File: src/rtl/mdu_pkg.sv
// Shared definitions for the multiply/divide sequencer.
//   - ALU opcode constants for the external shared 32-bit ALU
//   - bit positions inside the 2-bit op field
//   - sequencer state encoding and iteration count
package mdu_pkg;

  localparam int unsigned ITER  = 32;
  localparam int unsigned CNT_W = $clog2(ITER);

  localparam logic [1:0] ALU_AND = 2'd0;
  localparam logic [1:0] ALU_OR  = 2'd1;
  localparam logic [1:0] ALU_ADD = 2'd2;
  localparam logic [1:0] ALU_XOR = 2'd3;

  localparam int unsigned OP_DIV    = 0;
  localparam int unsigned OP_SIGNED = 1;

  typedef enum logic [2:0] {
    StIdle,
    StMul,
    StDiv,
    StDone,
    StPre,
    StPost
  } state_e;

endpackage

File: src/rtl/mdu_sign_fix.sv
// Sign handling for signed MULT/DIV (used only when MDU_SIGNED_EN is defined).
// Captures operand signs at start, then supplies the ALU operand and carry-in
// for the two magnitude cycles before the iterations and the two conditional
// negation cycles after them. The ALU always runs ADD with alu_b = 0 here, so
// a negation is ~x + 1 and a pass-through is x + 0.
// Ports:
//   clk, rst            clock, synchronous active-high reset
//   capture             start accepted this cycle
//   signed_in           op requests signed arithmetic
//   opa_sign, opb_sign  operand sign bits at start
//   div                 current operation is a divide
//   in_pre, in_post     sequencer is in the pre / post phase
//   step                0 = first, 1 = second cycle of the phase
//   hi, lo, mreg        sequencer working registers
//   alu_cout            ALU carry-out
//   signed_op           captured signed flag
//   fix_a, fix_cin      ALU operand A and carry-in for pre/post cycles
module mdu_sign_fix (
  input  logic        clk,
  input  logic        rst,
  input  logic        capture,
  input  logic        signed_in,
  input  logic        opa_sign,
  input  logic        opb_sign,
  input  logic        div,
  input  logic        in_pre,
  input  logic        in_post,
  input  logic        step,
  input  logic [31:0] hi,
  input  logic [31:0] lo,
  input  logic [31:0] mreg,
  input  logic        alu_cout,
  output logic        signed_op,
  output logic [31:0] fix_a,
  output logic        fix_cin
);

  logic        active_q, sa_q, sb_q, carry_q;
  logic [31:0] x;
  logic        neg, cin_sel;

  always_ff @(posedge clk) begin
    if (rst) begin
      active_q <= 1'b0;
      sa_q     <= 1'b0;
      sb_q     <= 1'b0;
      carry_q  <= 1'b0;
    end else begin
      if (capture) begin
        active_q <= signed_in;
        sa_q     <= opa_sign;
        sb_q     <= opb_sign;
      end
      // Carry out of the low-word negation feeds the high-word negation.
      if (in_post && !step) carry_q <= alu_cout;
    end
  end

  // lo holds the dividend for divide but the multiplier for multiply, and
  // mreg holds the other operand; pick the matching sign for each.
  always_comb begin
    x       = lo;
    neg     = 1'b0;
    cin_sel = 1'b1;
    if (in_pre) begin
      if (!step) begin
        x   = lo;
        neg = div ? sa_q : sb_q;
      end else begin
        x   = mreg;
        neg = div ? sb_q : sa_q;
      end
    end else if (in_post) begin
      if (!step) begin
        x   = lo;
        neg = sa_q ^ sb_q;
      end else begin
        x       = hi;
        neg     = div ? sa_q : (sa_q ^ sb_q);
        cin_sel = div ? 1'b1 : carry_q;
      end
    end
    fix_a   = neg ? ~x : x;
    fix_cin = neg & cin_sel;
  end

  assign signed_op = active_q;

endmodule

File: src/rtl/mdu_seq.sv
// Multi-cycle MULTU/DIVU sequencer writing HI/LO. Time-shares the external
// combinational ALU: one shift-add (multiply) or restoring compare-subtract
// (divide) step per cycle for ITER cycles. Divide by zero finishes at once
// with hi = dividend, lo = all ones.
// Optional signed MULT/DIV: define MDU_SIGNED_EN (adds pre/post sign cycles).
// Ports:
//   clk, rst             clock, synchronous active-high reset
//   start, op, opa, opb  request, op (bit0 divide, bit1 signed), operands
//   busy, done           operation in progress / one-cycle result pulse
//   hi, lo               product high/low or remainder/quotient
//   alu_a, alu_b, alu_cin, alu_op   drive to the shared ALU
//   alu_result, alu_cout            same-cycle ALU response
module mdu_seq
  import mdu_pkg::*;
(
  input  logic        clk,
  input  logic        rst,
  input  logic        start,
  input  logic [1:0]  op,
  input  logic [31:0] opa,
  input  logic [31:0] opb,
  output logic        busy,
  output logic        done,
  output logic [31:0] hi,
  output logic [31:0] lo,
  output logic [31:0] alu_a,
  output logic [31:0] alu_b,
  output logic        alu_cin,
  output logic [1:0]  alu_op,
  input  logic [31:0] alu_result,
  input  logic        alu_cout
);

  state_e             state_q, state_d;
  logic [CNT_W-1:0]   cnt_q, cnt_d;
  logic [31:0]        hi_q, hi_d, lo_q, lo_d;
  logic [31:0]        m_q, m_d;   // multiplicand or divisor
  logic               div_q, div_d;
  logic               accept, is_signed, signed_op, last_iter, take;
  logic [31:0]        rem_sh;

`ifdef MDU_SIGNED_EN
  logic [31:0] fix_a;
  logic        fix_cin;

  assign is_signed = op[OP_SIGNED];

  mdu_sign_fix u_sign_fix (
    .clk       (clk),
    .rst       (rst),
    .capture   (accept),
    .signed_in (op[OP_SIGNED]),
    .opa_sign  (opa[31]),
    .opb_sign  (opb[31]),
    .div       (div_q),
    .in_pre    (state_q == StPre),
    .in_post   (state_q == StPost),
    .step      (cnt_q[0]),
    .hi        (hi_q),
    .lo        (lo_q),
    .mreg      (m_q),
    .alu_cout  (alu_cout),
    .signed_op (signed_op),
    .fix_a     (fix_a),
    .fix_cin   (fix_cin)
  );
`else
  logic unused_op_signed;
  assign unused_op_signed = op[OP_SIGNED];
  assign is_signed        = 1'b0;
  assign signed_op        = 1'b0;
`endif

  assign accept    = start && (state_q == StIdle || state_q == StDone);
  assign last_iter = (cnt_q == CNT_W'(ITER - 1));
  // Partial remainder shifted left; hi[31] acts as its 33rd bit.
  assign rem_sh    = {hi_q[30:0], lo_q[31]};
  assign take      = hi_q[31] | alu_cout;

  always_ff @(posedge clk) begin
    if (rst) begin
      state_q <= StIdle;
      cnt_q   <= '0;
      hi_q    <= '0;
      lo_q    <= '0;
      m_q     <= '0;
      div_q   <= 1'b0;
    end else begin
      state_q <= state_d;
      cnt_q   <= cnt_d;
      hi_q    <= hi_d;
      lo_q    <= lo_d;
      m_q     <= m_d;
      div_q   <= div_d;
    end
  end

  always_comb begin
    state_d = state_q;
    cnt_d   = cnt_q;
    hi_d    = hi_q;
    lo_d    = lo_q;
    m_d     = m_q;
    div_d   = div_q;
    alu_a   = '0;
    alu_b   = '0;
    alu_cin = 1'b0;
    alu_op  = ALU_AND;

    case (state_q)
      StIdle, StDone: begin
        state_d = StIdle;
        if (start) begin
          div_d = op[OP_DIV];
          cnt_d = '0;
          if (op[OP_DIV] && opb == '0) begin
            state_d = StDone;
            hi_d    = opa;
            lo_d    = '1;
          end else begin
            hi_d    = '0;
            lo_d    = op[OP_DIV] ? opa : opb;
            m_d     = op[OP_DIV] ? opb : opa;
            if (is_signed)       state_d = StPre;
            else if (op[OP_DIV]) state_d = StDiv;
            else                 state_d = StMul;
          end
        end
      end

      StMul: begin
        alu_op         = ALU_ADD;
        alu_a          = hi_q;
        alu_b          = lo_q[0] ? m_q : '0;
        {hi_d, lo_d}   = {alu_cout, alu_result, lo_q[31:1]};
        cnt_d          = cnt_q + 1'b1;
        if (last_iter) state_d = signed_op ? StPost : StDone;
      end

      StDiv: begin
        alu_op         = ALU_ADD;
        alu_a          = rem_sh;
        alu_b          = ~m_q;
        alu_cin        = 1'b1;
        hi_d           = take ? alu_result : rem_sh;
        lo_d           = {lo_q[30:0], take};
        cnt_d          = cnt_q + 1'b1;
        if (last_iter) state_d = signed_op ? StPost : StDone;
      end

`ifdef MDU_SIGNED_EN
      StPre: begin
        alu_op  = ALU_ADD;
        alu_a   = fix_a;
        alu_cin = fix_cin;
        if (!cnt_q[0]) begin
          lo_d  = alu_result;
          cnt_d = cnt_q + 1'b1;
        end else begin
          m_d     = alu_result;
          cnt_d   = '0;
          state_d = div_q ? StDiv : StMul;
        end
      end

      StPost: begin
        alu_op  = ALU_ADD;
        alu_a   = fix_a;
        alu_cin = fix_cin;
        if (!cnt_q[0]) begin
          lo_d  = alu_result;
          cnt_d = cnt_q + 1'b1;
        end else begin
          hi_d    = alu_result;
          cnt_d   = '0;
          state_d = StDone;
        end
      end
`endif

      default: state_d = StIdle;
    endcase
  end

  assign busy = (state_q == StMul) || (state_q == StDiv) ||
                (state_q == StPre) || (state_q == StPost);
  assign done = (state_q == StDone);
  assign hi   = hi_q;
  assign lo   = lo_q;

endmodule

File: config.mk
export PLATFORM = ihp-sg13g2
export DESIGN_NAME = mdu_seq
export DESIGN_NICKNAME = d
export VERILOG_FILES = /design/src/rtl/mdu_pkg.sv /design/src/rtl/mdu_sign_fix.sv /design/src/rtl/mdu_seq.sv
export SDC_FILE = /design/constraint.sdc
export NUM_CORES = 1
export LEC_CHECK = 0
export BUFFER_PORTS_ARGS = -buffer_cell sg13g2_buf_2
export CORE_UTILIZATION = 60
export CTS_BUF_LIST = sg13g2_buf_4 sg13g2_buf_8 sg13g2_buf_16
export CTS_CLUSTER_SIZE = 8
export DETAILED_ROUTE_END_ITERATION = 10
export GPL_ROUTABILITY_DRIVEN = 0
export PLACE_DENSITY = 0.95
export SETUP_SLACK_MARGIN = 0.05
export SLEW_MARGIN = 0
export SYNTH_ARGS = -nofsm -noshare
export SYNTH_HDL_FRONTEND = slang
export SYNTH_SLANG_ARGS = --single-unit
File: constraint.sdc
create_clock -name clk -period 2.6 [get_ports clk]
set_input_delay 0.13 -clock clk [delete_from_list [all_inputs] [get_ports clk]]
set_output_delay 0.13 -clock clk [all_outputs]
set_load 0.01 [all_outputs]
==> impl_results.md, run 1 <==
* Status: finished, violations left
* Failing checks: max-fanout violations
* Placed Area at 0.0175 mm²
* CP peak stage delay at 0.38 ns
* Post-DP HPWL at 32.6 mm
* Critical path buffers and inverters at 3
* TritonCTS buffer count at 17
* Root Driver: buf_8
* Number of distinct library cells after synthesis at 33
* Max Slew Vio Count at 0
* N_diodes at 0
* IO Pins at 235
* RSZ-0062 raised after global routing: false
* CTS Buffer Depth at 2
* Initial antenna violation count at 0
* Largest net degree at the start of global routing at 17
* Layout net count at 1573
* Final Setup Violations at 0
* Metal3 wire length at 16.8 mm
* Post-Syn Area at 0.0147 mm²
* VDD IR max at 0.0141 V
* Die span in x at 192 µm
* Area contributors post-synth: dfrbpq_1, a221oi_1, o21ai_1
* Most frequent cell after synthesis: o21ai_1
* Initial DRC Count at 794
* CP cell instances: nand2b_1, inv_8, nor2_1, nand3_1, buf_1, buf_1, a221oi_1
* Most frequent cell on the critical path: buf_1
* Post-cts gate resize count at 0
* CP top delay family: simple AND/OR/NAND/NOR gates
* WL/cell at 27.5 µm
* Worst Setup Start Kind: flop
* Slowest CP cell: nand3_1
* Gr ovfl total at 0
* Ys Warns at 1
* Synth area leader: dfrbpq_1
* F_max at 497 MHz
* Fin crit period at 2.01 ns
* Clock transition at path regs at 0.03 ns
* Worst slack, placed at 0.638 ns
* CTS tree: done
* Share of the synthesized area in the top cell type at 34.3%
* Tot Pwr at 4.96 mW
* WP data arrival at 2.16 ns
* Hold_buf cts at 0
* Post-route DRC at 0
* Crit share post-route at 77.3%
* Post-synthesis average cell area at 13.6 µm²
* Least-Margin Pin Slew at 0.395 ns
* Fillers at 1091
* Synth Flop Type: dfrbpq_1
* Hold Slack at 0.0412 ns
* Die Span Y at 192 µm
* Via density at 6.33
* FP Rows at 41
* # H-tree levels at 4
* Final hold viol count at 0
* Multi-input gate area at 0.00769 mm²
* Crit path required time at 2.75 ns
* Setup ws final at 0.589 ns
* Drt first pass iters at 5
* Sequential share of the synthesized area at 34.3%
* Power Density at 271 mW/mm²
* Sum Neg Setup Slack at 0 ns
* Metal4 wire length at 3.49 mm
* CP Class: reg2reg
* Final instance area at 0.0183 mm²
* Cells after Synth at 1082
* WL final at 40.7 mm
* Die area at 0.0367 mm²
* Crit path max fanout at 8
* First-pass GRT wire length at 61.8 mm
* Post-CTS Setup Bufs at 0
* CP endpoint kind: flop
* Skew-Pair Late Insertion Delay at 0.30 ns
* Number of register bits inferred by synthesis at 103
* Synth cell count leaders: o21ai_1, inv_1, dfrbpq_1
* Post-Route Skew at 0.00534 ns
* DRT Metal2 WL at 20.3 mm
* Clock sinks at 103
* Layout Area Growth over Synthesis at 24.2%
* Top sig layer: Metal5
* Vias at 9359
* Gr usage total at 14.5%
* Max-fanout violation count at 1
* Worst min path class: in2reg
* Core Box Area at 0.0242 mm²
* Slew HR at 84.2%
* Max-capacitance violation count at 0
* LEAKAGE at 484 nW
* Vias in the first global route at 8851
* Initial Utilization at 60.8%
* Routed Antenna Nets at 0
* I/O Buffers at 232
* Tapcell count at 0
* FF+latch area at 0.00505 mm²
* Share of cells above drive strength 1 at 17.2%
==> layout by cell type (no fill, tap or decap), types with 2 or more instances in the layout <==
master    count
and2_1        5
or4_1         2
inv_1       140
inv_8         2
buf_16       16
nand3_1      65
nand2b_1     66
a221oi_1     97
nand3b_1      2
nand4_1       2
nor2_1       39
mux2_1       65
and3_1        2
a21o_1       31
nor3_1        4
a22oi_1      33
buf_2       232
dfrbpq_1    103
a21oi_1      71
nand2_1      99
nor4_1        4
buf_1       154
tiehi       103
o21ai_1     133
==> metrics by stage <==
stage | utilization (%) | instances
CTS | 75.5 | 1478
detailed placement | 72.2 | 1452
finish | 75.5 | 1478
global route | 75.5 | 1478
floorplan | - | 1184
global placement | 72.2 | 1452
==> kinds of logic after synthesis <==
| kind of cell | count (synthesis) | share of synthesized area (%) |
|---|---|---|
| buf+inv | 251 | 13.2 |
| flops | 103 | 34.3 |
| compound gates | 365 | 27.3 |
| mux | 65 | 8.03 |
| simple gates | 296 | 17.0 |
| other cells | 2 | 0.0988 |
==> report_power, final <==
| part | switching [mW] | total [mW] | internal, mW |
|---|---|---|---|
| clock | 0.483 | 1.41 | 0.932 |
| combinational | 0.615 | 1.05 | 0.438 |
| sequential | 0.126 | 2.49 | 2.36 |
==> per-layer routing <==
metal,vias up,GRT usage (%)
Metal1,4548,-
Metal4,17,1.07
Metal2,4277,38.1
Metal5,-,0
Metal3,517,20.9
==> path summary, 6_finish.rpt <==
path	from	to	slack, ns	depth (start not counted)
worst min-delay path	opa[30]	hi[30]	0.04	3
worst max register to register	state_q[0]	m_q[10]	0.59	7
worst max-delay path	state_q[0]	m_q[10]	0.59	7
worst min register to register	cnt_q[3]	cnt_q[3]	0.29	1
==> sequential cells by signal, indices dropped and copies added, names as in the netlist <==
signal and flops:
lo 32, cnt_q 5, state_q 2, hi 32
m_q 32
==> worst reg2reg max path, stage by stage (launching register included) <==
cell and delay [ns]:
dfrbpq_1 0.26, nand2b_1 0.27, inv_8 0.05, nor2_1 0.32
nand3_1 0.38, buf_1 0.22, buf_1 0.18, a221oi_1 0.19
==> cell type report <==
class                   count  area share, %
inverters                 133           4.10
clock inverters             9          0.268
flip-flops and latches    103           27.6
tie cells                 104           4.13
clock buffers              17           4.10
multi-input cells         726           42.1
repair buffers            386           17.6
Power figures use the tool's default switching activity.
==> run 2: changes to the inputs <==
--- a/config.mk
+++ b/config.mk
@@ -5,13 +5,14 @@
 export SDC_FILE = /design/constraint.sdc
 export NUM_CORES = 1
 export LEC_CHECK = 0
+export ABC_AREA = 1
 export BUFFER_PORTS_ARGS = -buffer_cell sg13g2_buf_2
-export CORE_UTILIZATION = 60
+export CORE_UTILIZATION = 55
 export CTS_BUF_LIST = sg13g2_buf_4 sg13g2_buf_8 sg13g2_buf_16
 export CTS_CLUSTER_SIZE = 8
 export DETAILED_ROUTE_END_ITERATION = 10
 export GPL_ROUTABILITY_DRIVEN = 0
-export PLACE_DENSITY = 0.95
+export PLACE_DENSITY = 0.92
 export SETUP_SLACK_MARGIN = 0.05
 export SLEW_MARGIN = 0
 export SYNTH_ARGS = -nofsm -noshare
==> constraint.sdc (replaced) <==
create_clock -name clk -period 2.1 [get_ports clk]
set_input_delay 0.105 -clock clk [delete_from_list [all_inputs] [get_ports clk]]
set_output_delay 0.105 -clock clk [all_outputs]
set_load 0.01 [all_outputs]
==> run 2 against run 1 <==
Effect of this change: the run still ends with max-fanout violations unresolved; die area is 4.0% higher; first-iteration DRC count is 13% higher; clock-buffer cell count stayed put; cell count is 3.9% higher; register-to-register slack worse by 0.11 ns; total power is 58% higher; final area is 3.6% lower; via count is 1.8% lower; synthesized cell count is 4.2% higher; synthesized area is 3.8% lower; flip-flop and latch count stayed put; critical path type is now reg2out.
==> impl_results.md, run 2 <==
* I/O Buffers at 232 (unchanged)
* Gr ovfl total at 0 (unchanged)
* Min-Delay Endpoint: hi[3]
* Most frequent cell after synthesis: nand2_1
* N_diodes at 0 (unchanged)
* RR Endpoint: m_q[12]
* Die Span Y at 195 µm (+2.0%)
* Number of register bits inferred by synthesis at 103 (unchanged)
* Vias in the first global route at 8578 (-3.1%)
* Crit path max fanout at 8 (unchanged)
* WP data arrival at 1.69 ns (-0.47 ns)
* Post-Syn Area at 0.0141 mm² (-3.8%)
* Die area at 0.0381 mm² (+4.0%)
* Post-CTS Setup Bufs at 0 (unchanged)
* RSZ-0062 raised after global routing: false
* Final Setup Violations at 0 (unchanged)
* Initial Utilization at 55.7% (-5.1 points)
* First-pass GRT wire length at 58.6 mm (-5.1%)
* Max-capacitance violation count at 0 (unchanged)
* # H-tree levels at 4 (unchanged)
* Root Driver: buf_8
* Skew-Pair Late Insertion Delay at 0.30 ns (about the same)
* Slew HR at 88.5% (+4.3 points)
* Drt first pass iters at 5 (unchanged)
* Die span in x at 195 µm (+2.0%)
* VDD IR max at 0.0101 V (-28%)
* Post-DP HPWL at 32.0 mm (-2.0%)
* LEAKAGE at 583 nW (+20%)
* Fillers at 1323 (+21%)
* Routed Antenna Nets at 0 (unchanged)
* CP endpoint kind: output pin
* Post-synthesis average cell area at 12.5 µm² (-7.7%)
* Fin crit period at 1.80 ns
* Layout net count at 1631 (+3.7%)
* Layout Area Growth over Synthesis at 24.6%
* Worst min path class: in2reg
* Vias at 9192 (-1.8%)
* Leading cell types in the layout, fill and taps excluded: buf_2, nand2_1, a21oi_1, buf_1, nor2_1
* Share of the synthesized area in the top cell type at 35.7% (+1.4 points)
* Worst Setup Start Kind: flop
* Crit share post-route at 85.6%
* Initial DRC Count at 899 (+13%)
* Hold depth at 3 (unchanged)
* CP Class: reg2out
* FF+latch area at 0.00505 mm² (unchanged)
* R2R Setup Slk at 0.48 ns (-0.11 ns)
* IO Pins at 235 (unchanged)
* Tot Pwr at 7.81 mW (+58%)
* Share of cells above drive strength 1 at 18.1% (+0.91 points)
* CTS tree: done
* Synth area leader: dfrbpq_1
* Max Slew Vio Count at 0 (unchanged)
* Multi-input gate area at 0.00711 mm² (-7.6%)
* Gr usage total at 13.3% (-1.3 points)
* Max-fanout violation count at 1 (unchanged)
* WL/cell at 25.3 µm (-8.1%)
* Worst Reg-to-Reg Cells at 10 (+3)
* CTS Buffer Depth at 2 (unchanged)
* Failing checks: max-fanout violations
* F_max at 557 MHz
* Commonest non-fill, non-tap cell in the layout: buf_2
* Via density at 5.98 (-5.5%)
* Sum Neg Setup Slack at 0 ns (unchanged)
* Clock transition at path regs at 0.03 ns (about the same)
* Synth cell count leaders: nand2_1, a21oi_1, nor2_1
* Final hold viol count at 0 (unchanged)
* Tapcell count at 0 (unchanged)
* WL final at 38.8 mm (-4.5%)
* Clock sinks at 103 (unchanged)
* Status: finished, violations left
* FP Rows at 42 (+2.4%)
* Number of distinct library cells after synthesis at 28 (-15%)
* Sequential share of the synthesized area at 35.7% (+1.4 points)
* Least-Margin Pin Slew at 0.288 ns (-0.107 ns)
* Synth Flop Type: dfrbpq_1
* Core Box Area at 0.0254 mm² (+5.0%)
* Ys Warns at 1 (unchanged)
* Cells after Synth at 1127 (+4.2%)
* Power Density at 443 mW/mm² (+63%)
* TritonCTS buffer count at 17 (unchanged)
* Hold path startpoint: opa[3]
* Post-route DRC at 0 (unchanged)
* Crit path required time at 2.00 ns (-0.75 ns)
* Post-Route Skew at 0.00403 ns (-0.00131 ns)
* Largest net degree at the start of global routing at 17 (unchanged)
* Initial antenna violation count at 0 (unchanged)
* Worst R2R Start: state_q[1]
* Area contributors post-synth: dfrbpq_1, a21oi_1, nand2_1
## run 2: routing by layer
layer / vias up / wire length (µm) / global-route usage [%]
Metal1: 4593 / - / -
Metal4: 2 / 3720 / 1.40
Metal3: 472 / 15600 / 18.9
Metal2: 4125 / 19400 / 34.7
Metal5: - / 7 / 0
## run 2: power breakdown
group	switching, mW	internal [mW]
logic	1.53	0.962
clock network	0.596	1.15
registers	0.301	3.26
total	2.43	5.38
## run 2: final cells by class
cell class,count,share of cell area [%]
multi-input combinational,809,40.4
sequential,103,28.7
clock buffer,17,4.26
inverter,107,3.37
tie,104,4.29
timing repair buffer,387,18.8
clock inverter,9,0.278
## run 2: cell families after synthesis
kind of cell | count (synthesis) | share of synthesized area [%]
buffers and inverters | 213 | 13.9
and+or+nand+nor | 447 | 25.3
xor gates and xnor gates | 1 | 0.103
DFF | 103 | 35.7
AOI/OAI and AO/OA | 361 | 24.8
other | 2 | 0.103
## run 2: worst max-delay path by stage
stage	cells after the start	to	startpoint	slack, ns
final	9	alu_b[10]	state_q[1]	0.30
after global routing	9	alu_b[16]	state_q[1]	0.11
after CTS	9	alu_b[13]	state_q[1]	0.22
after detailed placement	10	m_q[12]	state_q[1]	0.55
after global placement	10	m_q[10]	state_q[1]	0.59
after floorplan	12	lo[0]	state_q[1]	1.02
## run 2: worst max-delay path, cell delays in order (launching register included)
cell,delay (ns)
dfrbpq_1,0.19
inv_2,0.04
nor2_2,0.17
buf_2,0.19
buf_1,0.17
buf_1,0.19
buf_1,0.19
nor2_1,0.06
a21oi_1,0.09
buf_2,0.11
## run 2: metrics by stage
step           cell area, µm²  util [%]  instances  setup slack, ns  hold WS (ns)
4_1_cts                 17600      69.3       1535            0.220      0.000604
3_3_place_gp            16700      65.7       1502            0.590         0.280
3_5_place_dp            16700      65.7       1502            0.552         0.287
6_report                17600      69.4       1536            0.303        0.0103
2_1_floorplan           14900         -       1229             1.02         0.217
5_1_grt                 17600      69.4       1536            0.108       0.00103
## run 2: timing repair
action,in CTS,in global routing
hold buffers,7,1
hold endpoints to repair,11,1
setup endpoints to repair,0,1
gates resized for setup,0,1
==> run 3: changes to the inputs <==
--- a/config.mk
+++ b/config.mk
@@ -7,6 +7,7 @@
 export LEC_CHECK = 0
 export ABC_AREA = 1
 export BUFFER_PORTS_ARGS = -buffer_cell sg13g2_buf_2
+export CORE_ASPECT_RATIO = 1.75
 export CORE_UTILIZATION = 55
 export CTS_BUF_LIST = sg13g2_buf_4 sg13g2_buf_8 sg13g2_buf_16
 export CTS_CLUSTER_SIZE = 8
==> run 3 against run 2 <==
Effect of this change: the flow still finishes with violations (max-fanout violations); sequential power hardly changed; first-iteration DRC count is 6.8% higher; clock-buffer cell count stayed put; cell count is 0.98% higher; critical path depth is 1 lower; global-route usage is 0.89 points higher; die area is 1.2% higher; combinational power is 3% higher; critical endpoint is now alu_a[10]; flip-flop and latch count stayed put.
==> impl_results.md, run 3 (synthesized netlist as in run 2, its figures left out) <==
* Status: finished, violations left
* Failing checks: max-fanout violations
* TritonCTS buffer count at 17 (unchanged)
* Power Density at 444 mW/mm² (about the same)
* Die area at 0.0386 mm² (+1.2%)
* N_diodes at 0 (unchanged)
* R2R Setup Slk at 0.50 ns (+0.02 ns)
* CP top delay family: buffers and inverters
* Max-capacitance violation count at 0 (unchanged)
* Layout net count at 1646 (+0.92%)
* Max Slew Vio Count at 0 (unchanged)
* IO Pins at 235 (unchanged)
* Min-Delay Endpoint: hi[26]
* # H-tree levels at 4 (unchanged)
* Least-Margin Pin Slew at 0.281 ns (-0.00739 ns)
* Post-Route Skew at 0.00431 ns (+0.000286 ns)
* Tot Pwr at 7.89 mW (+1.1%)
* Gr usage total at 14.2% (+0.89 points)
* LEAKAGE at 562 nW (-3.7%)
* Slowest CP cell: buf_1
* CTS tree: done
* Fin crit period at 1.73 ns (-0.0622 ns)
* Most frequent cell on the critical path: buf_1
* Initial antenna violation count at 0 (unchanged)
* Setup crit start: state_q[1]
* Skew-Pair Late Insertion Delay at 0.30 ns (about the same)
* Commonest non-fill, non-tap cell in the layout: buf_2
* Placed Area at 0.0167 mm² (+0.35%)
* Vias in the first global route at 8809 (+2.7%)
* WL final at 41.2 mm (+6.1%)
* Share of cells above drive strength 1 at 17.9% (-0.24 points)
* Post-cts gate resize count at 0 (unchanged)
* Tapcell count at 0 (unchanged)
* Hold Slack at 0.0285 ns (+0.0182 ns)
* Gr ovfl total at 0 (unchanged)
* RSZ-0062 raised after global routing: false
* CP peak stage delay at 0.24 ns (+0.05 ns)
* F_max at 577 MHz (+3.6%)
* VDD IR max at 0.0219 V (+120%)
* Drt first pass iters at 5 (unchanged)
* Clock sinks at 103 (unchanged)
* CTS Buffer Depth at 2 (unchanged)
* Initial Utilization at 56.4% (+0.73 points)
* WP data arrival at 1.63 ns (-0.06 ns)
* Worst min path class: in2reg
* Crit share post-route at 82.6% (-3.0 points)
* Sum Neg Setup Slack at 0 ns (unchanged)
* FP Rows at 55 (+31%)
* Leading cell types in the layout, fill and taps excluded: buf_2, nand2_1, a21oi_1, buf_1, nor2_1
* First-pass GRT wire length at 61.6 mm (+5.1%)
* RR Endpoint: lo[2]
* Die Span Y at 247 µm (+27%)
* CP cell instances: inv_2, nor2_2, buf_1, buf_1, buf_1, nand2_1, o21ai_1, buf_2
* Die span in x at 156 µm (-20%)
* Worst R2R Start: state_q[1]
* Core Box Area at 0.0250 mm² (-1.3%)
* I/O Buffers at 232 (unchanged)
* Hold path startpoint: opa[26]
* Slew HR at 88.8% (+0.29 points)
* Layout Area Growth over Synthesis at 25.8%
* Post-DP HPWL at 33.8 mm (+5.8%)
* Fillers at 1238 (-6.4%)
* WL/cell at 26.6 µm (+5.1%)
* Final Setup Violations at 0 (unchanged)
* CP Class: reg2out
* Worst Setup Start Kind: flop
* Root Driver: buf_8
* Utilization after layout at 71.0% (+1.6 points)
* Clock transition at path regs at 0.03 ns (about the same)
* Post-route DRC at 0 (unchanged)
* Crit path max fanout at 8 (unchanged)
* Max-fanout violation count at 1 (unchanged)
* CP endpoint kind: output pin
* Via density at 6.16 (+2.9%)
* Routed Antenna Nets at 0 (unchanged)
* Critical path buffers and inverters at 5 (-1)
* Final instance area at 0.0178 mm² (+0.97%)
* Hold depth at 3 (unchanged)
* Final hold viol count at 0 (unchanged)
* Largest net degree at the start of global routing at 17 (unchanged)
* Worst Reg-to-Reg Cells at 9 (-1)
* Crit path required time at 2.00 ns (about the same)
* Vias at 9552 (+3.9%)
* Initial DRC Count at 960 (+6.8%)
-- run 3: cell count changes in the layout (fill, tap and decap cells not counted) --
cell	change
buf_1	+9
dlygate4sd3_1	+7
buf_2	-1
-- run 3: report_power, final --
group / switching [mW] / total, mW / internal [mW]
registers: 0.302 / 3.56 / 3.26
logic: 1.59 / 2.57 / 0.977
clock network: 0.603 / 1.76 / 1.15
total: 2.50 / 7.89 / 5.39
-- run 3: worst max path at each step --
stage                 to  depth (start not counted)
2_1_floorplan      lo[0]                         12
6_report       alu_a[10]                          8
3_3_place_gp      lo[12]                          9
5_1_grt        alu_b[28]                          8
3_5_place_dp       lo[2]                          9
4_1_cts         alu_a[6]                          8
-- run 3: metal layers --
metal	track usage, %	wire, µm	vias up
Metal5	0.0747	194	-
Metal4	1.41	4200	26
Metal3	20.2	17100	628
Metal2	36.6	19700	4270
Metal1	-	-	4628
-- run 3: worst min-delay path: stages --
cell	delay (ns)
buf_2	0.07
nand4_1	0.05
a21oi_1	0.06
-- run 3: final cells by class --
cell class                      instances  area (µm²)  share of cell area, %
Multi-Input combinational cell        809        7110                   40.0
Inverter                              107         593                   3.34
Sequential cell                       103        5050                   28.4
Clock inverter                          9        49.0                  0.276
Clock buffer                           17         749                   4.22
Tie cell                              104         755                   4.25
Timing Repair Buffer                  402        3480                   19.6
-- run 3: metrics by stage --
stage,std cells,worst slack (ns)
2_1_floorplan,1229,1.02
3_3_place_gp,1510,0.589
3_5_place_dp,1510,0.540
4_1_cts,1548,0.373
5_1_grt,1551,0.207
6_report,1551,0.365
-- run 3: what timing repair did --
item | in CTS | in global routing
setup buffers | 0 | 0
hold buffers | 12 | 3
hold endpoints to repair | 16 | 3
